--- config.mk ---
export PLATFORM = asap7
export DESIGN_NAME = mvu_pe_acc_flat
export DESIGN_NICKNAME = d
export VERILOG_FILES = /design/src/rtl/mvau_pkg.sv /design/src/rtl/mvu_pe_acc_if.sv /design/src/rtl/mvu_pe_adder_tree.sv /design/src/rtl/mvu_pe_acc.sv /design/src/flat_wrapper.sv
export SDC_FILE = /design/constraint.sdc
export NUM_CORES = 1
export LEC_CHECK = 0
export ABC_AREA = 1
export BUFFER_PORTS_ARGS = -buffer_cell BUFx4_ASAP7_75t_R
export CORE_ASPECT_RATIO = 0.7
export CORE_MARGIN = 1.2
export CORE_UTILIZATION = 30
export CORNER = TC
export CTS_BUF_LIST = BUFx8_ASAP7_75t_R BUFx16f_ASAP7_75t_R
export DETAILED_ROUTE_END_ITERATION = 7
export PLACE_DENSITY = 0.57
export REMOVE_ABC_BUFFERS = 1
export SYNTH_ARGS = -nofsm -noshare
export SYNTH_HDL_FRONTEND = slang
export SYNTH_SLANG_ARGS = --single-unit
export TNS_END_PERCENT = 10
--- constraint.sdc ---
# times in ps, capacitances in fF
create_clock -name clk -period 1208 [get_ports clk]
set_input_delay 302 -clock clk [delete_from_list [all_inputs] [get_ports clk]]
set_output_delay 302 -clock clk [all_outputs]
set_load 1 [all_outputs]
--- src/rtl/mvau_pkg.sv ---
// rtl/mvau_pkg.sv - shared MVAU constants and datapath typedefs
package mvau_pkg;

   localparam int SIMD     = 4;
   localparam int TDstI    = 16;
   localparam int TDst     = 32;
   localparam int SF       = 8;
   localparam int SIMD_LOG = $clog2(SIMD);

   typedef logic signed [TDstI-1:0] prod_t;
   typedef logic signed [TDst-1:0]  acc_t;

endpackage

--- src/rtl/mvu_pe_acc_if.sv ---
// rtl/mvu_pe_acc_if.sv - product beat input and PE result output bundle
interface mvu_pe_acc_if #(
   parameter int SIMD  = mvau_pkg::SIMD,
   parameter int TDstI = mvau_pkg::TDstI,
   parameter int TDst  = mvau_pkg::TDst
);

   logic                    in_v;
   logic [SIMD*TDstI-1:0]   in_prod;
   logic                    out_v;
   logic [TDst-1:0]         out;

   modport master (output in_v, output in_prod, input out_v, input out);
   modport slave  (input in_v, input in_prod, output out_v, output out);

endinterface

--- src/rtl/mvu_pe_adder_tree.sv ---
// rtl/mvu_pe_adder_tree.sv - sign-extending pairwise adder tree; MVU_PE_ADDER_PIPE_EN registers each level
module mvu_pe_adder_tree #(
   parameter int SIMD  = mvau_pkg::SIMD,
   parameter int TDstI = mvau_pkg::TDstI,
   parameter int TDst  = mvau_pkg::TDst
) (
`ifdef MVU_PE_ADDER_PIPE_EN
   input  logic                  clk,
   input  logic                  rst_n,
`endif
   input  logic                  in_v_i,
   input  logic [SIMD*TDstI-1:0] in_prod_i,
   output logic                  tree_v_o,
   output logic [TDst-1:0]       tree_sum_o
);

   localparam int LOG = $clog2(SIMD);

   typedef logic signed [TDst-1:0] word_t;

   // Level 0 holds the sign-extended lanes; level k holds SIMD>>k partial sums.
   for (genvar k = 0; k <= LOG; k++) begin : g_lvl
      localparam int N = SIMD >> k;
      word_t d [N];
      logic  v;

      if (k == 0) begin : g_leaf
         for (genvar i = 0; i < SIMD; i++) begin : g_lane
            assign d[i] = {{(TDst-TDstI){in_prod_i[i*TDstI+TDstI-1]}},
                           in_prod_i[i*TDstI +: TDstI]};
         end
         assign v = in_v_i;
      end else begin : g_node
         word_t s [N];
         for (genvar j = 0; j < N; j++) begin : g_add
            assign s[j] = g_lvl[k-1].d[2*j] + g_lvl[k-1].d[2*j+1];
         end
`ifdef MVU_PE_ADDER_PIPE_EN
         word_t d_q [N];
         logic  v_q;

         // Level register: data and its valid advance together every cycle, no stall.
         always_ff @(posedge clk or negedge rst_n) begin
            if (!rst_n) begin
               v_q <= 1'b0;
               for (int j = 0; j < N; j++) d_q[j] <= '0;
            end else begin
               v_q <= g_lvl[k-1].v;
               d_q <= s;
            end
         end
         assign d = d_q;
         assign v = v_q;
`else
         assign d = s;
         assign v = g_lvl[k-1].v;
`endif
      end
   end

   assign tree_sum_o = g_lvl[LOG].d[0];
   assign tree_v_o   = g_lvl[LOG].v;

endmodule

--- src/rtl/mvu_pe_acc.sv ---
// rtl/mvu_pe_acc.sv - PE reduction: adder tree plus SF-beat fold accumulator (MVU_PE_ADDER_PIPE_EN adds tree latency)
module mvu_pe_acc #(
   parameter int SIMD  = mvau_pkg::SIMD,
   parameter int TDstI = mvau_pkg::TDstI,
   parameter int TDst  = mvau_pkg::TDst,
   parameter int SF    = mvau_pkg::SF
) (
   input  logic        clk,
   input  logic        rst_n,
   mvu_pe_acc_if.slave bus
);

   localparam int CW = (SF > 1) ? $clog2(SF) : 1;

   typedef logic signed [TDst-1:0] word_t;

   logic          tree_v;
   logic [TDst-1:0] tree_sum;

   logic [CW-1:0] sf_cnt_q, sf_cnt_d;
   word_t         acc_q, acc_d;
   word_t         out_q, out_d;
   logic          out_v_q, out_v_d;
   word_t         fold_sum;

   mvu_pe_adder_tree #(
      .SIMD  (SIMD),
      .TDstI (TDstI),
      .TDst  (TDst)
   ) u_tree (
`ifdef MVU_PE_ADDER_PIPE_EN
      .clk        (clk),
      .rst_n      (rst_n),
`endif
      .in_v_i     (bus.in_v),
      .in_prod_i  (bus.in_prod),
      .tree_v_o   (tree_v),
      .tree_sum_o (tree_sum)
   );

   // Fold step: the first beat loads acc (no clear cycle), the last beat emits the result.
   always_comb begin
      sf_cnt_d = sf_cnt_q;
      acc_d    = acc_q;
      out_d    = out_q;
      out_v_d  = 1'b0;
      fold_sum = (sf_cnt_q == '0) ? word_t'(tree_sum) : acc_q + word_t'(tree_sum);
      if (tree_v) begin
         if (sf_cnt_q == CW'(SF-1)) begin
            out_d    = fold_sum;
            out_v_d  = 1'b1;
            sf_cnt_d = '0;
         end else begin
            acc_d    = fold_sum;
            sf_cnt_d = sf_cnt_q + CW'(1);
         end
      end
   end

   // Fold state and result registers; reset discards any partial fold.
   always_ff @(posedge clk or negedge rst_n) begin
      if (!rst_n) begin
         sf_cnt_q <= '0;
         acc_q    <= '0;
         out_q    <= '0;
         out_v_q  <= 1'b0;
      end else begin
         sf_cnt_q <= sf_cnt_d;
         acc_q    <= acc_d;
         out_q    <= out_d;
         out_v_q  <= out_v_d;
      end
   end

   assign bus.out   = out_q;
   assign bus.out_v = out_v_q;

endmodule

--- src/flat_wrapper.sv ---
// flat-port wrapper written by rule: the top's interface ports become plain ports
module mvu_pe_acc_flat 
#(
   parameter int SIMD  = mvau_pkg::SIMD,
   parameter int TDstI = mvau_pkg::TDstI,
   parameter int TDst  = mvau_pkg::TDst,
   parameter int SF    = mvau_pkg::SF
)
  (clk, rst_n, bus_in_v, bus_in_prod, bus_out_v, bus_out);
  mvu_pe_acc_if #(.SIMD(SIMD), .TDstI(TDstI), .TDst(TDst)) bus_i ();
  input  logic clk;
  input  logic rst_n;
  input wire logic [$bits(bus_i.in_v)-1:0] bus_in_v;
  input wire logic [$bits(bus_i.in_prod)-1:0] bus_in_prod;
  output wire logic [$bits(bus_i.out_v)-1:0] bus_out_v;
  output wire logic [$bits(bus_i.out)-1:0] bus_out;
  assign bus_i.in_v = bus_in_v;
  assign bus_i.in_prod = bus_in_prod;
  assign bus_out_v = bus_i.out_v;
  assign bus_out = bus_i.out;
  mvu_pe_acc #(.SIMD(SIMD), .TDstI(TDstI), .TDst(TDst), .SF(SF)) u_core (.clk(clk), .rst_n(rst_n), .bus(bus_i));
endmodule
==> qor.yml <==
status: "completed"
cp_data_arrival_time_ps: 1029
die-area_sq_um: 468.6
ys_types: 30
dp_hpwl_um: 1861
skew_ps: 5.060
leakage_nw: 83.89
cp-start-kind: "primary input"
core_area_sq_um: 358.6
synth_top_cell_by_area: "DFFASRHQNx1"
cts_buffer_depth: 2
cts_hold_buf: 0
final_common_cell: "INVx1"
rsz0062_at_grt: "no"
clk_latency_ps: 57
report.final.slew_viol_count: 0
grt_util_all_layers_pct: 6.011
vias_per_cell: 6.439
path_class: "primary input to flip-flop"
cts_tree: "done"
fmax_mhz: 1002
syn_area_per_cell_sq_um: 0.1181
area_growth_syn_to_layout_pct: 15.64
final_hold_viol_count: 0
worst-endpoint-required_ps: 1239
synth_seq_area_share_pct: 23.28
start_util_pct: 30.89
std_cell_rows: 58
cts_buffers: 9
powerDensity_nw_per_um2: 7626
yosysWarnings: 1
setup_viol: 0
place_congestion: 0.5760
grt_pass1_vias: 7372
synthCells: 938
tightest_slew_ps: 209.2
drive_gt1_share_pct: 25.84
cts_setup_buffers: 0
grt_remaining_overflow: 0
worst_hold_slack_ps: 69.60
multi_input_area_sq_um: 75.12
wire_per_inst_um: 1.830
fin_crit_ps: 997.9
postLayoutCoreUtil_pct: 35.72
first_pass_iters: 4
finalNetCount: 1200
fillers: 1872
ant_nets: 0
synth.top_cell.area_share_pct: 23.28
pin_count: 100
layout.area.seq_sq_um: 25.78
cts.sinks: 68
portBuffers: 99
die_h_um: 18.48
die_width_um: 25.36
drv_cap: 0
place_area_sq_um: 126.0
antennaDiodeCount: 0
routed_wl_um: 2231
ir_drop_uv: 1559
ys_ff_latch: 68
layout_common_cells: "180 x INVx1, 122 x NOR2x1, 118 x NAND2x1"
grt_pass1_wl_um: 3663
synth_area_sq_um: 110.8
grt_max_degree: 69
cts-root-buf: "BUFx8"
stdcell_area_sq_um: 128.1
hp-class: "flip-flop to flip-flop"
tns_ps: 0
relSlewSlack_pct: 34.62
drtIter0Drc: 119
path_clk_slew_ps: 15
period_share_pct: 82.61
endpoint_kind: "flip-flop"
cts_resized: 0
drc: 0
htreeDepth: 3
synth_area_leaders: "DFFASRHQNx1 23%, AOI21x1 11%, NOR2x1 9.6%"
worstPathMaxFanout: 4
total_power_uw: 976.7
dr_total_vias: 7849
## final timing paths
path | to | start | cells past startpoint | slack [ps]
worst min-delay path | u_core.bus.out[31]$_DFFE_PN0P_ | u_core.bus.out[31]$_DFFE_PN0P_ | 3 | 70
max in group asynchronous | u_core.bus.out[6]$_DFFE_PN0P_ | rst_n | 1 | 879
worst max-delay path | u_core.acc_q[29]$_DFFE_PN0P_ | bus_in_prod[2] | 21 | 210
worst min register to register | u_core.bus.out[31]$_DFFE_PN0P_ | u_core.bus.out[31]$_DFFE_PN0P_ | 3 | 70
min in group asynchronous | u_core.bus.out[12]$_DFFE_PN0P_ | rst_n | 1 | 269
worst max register to register | u_core.acc_q[29]$_DFFE_PN0P_ | u_core.acc_q[0]$_DFFE_PN0P_ | 20 | 677
## report_power, final
group	internal (mW)	switching [mW]
combinational	0.335	0.446
sequential	0.124	0.0180
clock	0.0273	0.0272
## cells by family after synthesis
| logic type | synth area share (%) |
|---|---|
| simple gates | 25.16 |
| compound gates | 25.41 |
| buf+inv | 8.873 |
| xor+xnor | 10.08 |
| flops | 23.28 |
| fa+ha+maj | 7.162 |
| other cells | 0.03949 |
## layout make-up
type / instances / area share (%)
multi-input cells: 663 / 58.65
flip-flops and latches: 68 / 20.13
repair buffers: 103 / 8.254
inverters: 185 / 6.375
well taps: 116 / 2.641
tie cells: 68 / 2.322
clock buffers: 9 / 1.230
clock inverters: 7 / 0.3985
## metal layers
layer | vias to the layer above | GRT usage [%] | wire [um]
M1 | 3070 | - | -
M2 | 4395 | 15.65 | 1043
M3 | 308 | 10.37 | 962
M4 | 76 | 2.120 | 162
M5 | 0 | 1.452 | 63
M6 | 0 | 0 | 0
M7 | - | 0 | 0
## state kept, by name, summed over array words and instances, names as in the netlist
signal / count
u_core.bus.out: 32
u_core.bus.out_v: 1
u_core.sf_cnt_q: 3
u_core.acc_q: 32
## worst max-delay path, stage by stage
cell     delay, ps
BUFx4           23
FAx1            39
INVx1           18
FAx1           124
FAx1           130
FAx1            44
INVx1           20
FAx1            41
INVx1           22
FAx1            37
MAJx2           33
OAI21x1         15
AOI21x1         25
NOR2x1          17
OAI21x1         25
NOR2x1          28
OAI21x1         19
NAND3x1         12
NAND2x1         14
AOI21x1         16
AOI21x1         18
## Yosys cell counts
cell,number
BUFx2,17
NAND2x2,5
OR3x1,2
OA31x2,1
OA21x2,58
NAND3x1,11
NOR3x1,6
MAJx2,6
INVx1,181
BUFx5,1
FAx1,35
AND3x1,5
AND2x2,20
XOR2x1,2
TIEHIx1,1
XNOR2x1,5
NOR2x1,122
NOR2x2,6
XOR2x2,50
AO21x1,34
BUFx3,2
AOI21x1,102
OR2x2,2
INVx2,4
DFFASRHQNx1,68
XNOR2x2,12
OAI21x1,60
BUFx6f,1
AO22x1,1
NAND2x1,118
## per-stage QoR
stage / std cells / setup slack (ps)
6_report: 1219 / 210.1
4_1_cts: 1219 / 203.4
3_3_place_gp: 1202 / 147.3
5_1_grt: 1219 / 164.4
3_5_place_dp: 1203 / 144.0
2_1_floorplan: 984 / 219.6
Note: power is estimated with default switching activity, not from simulation.
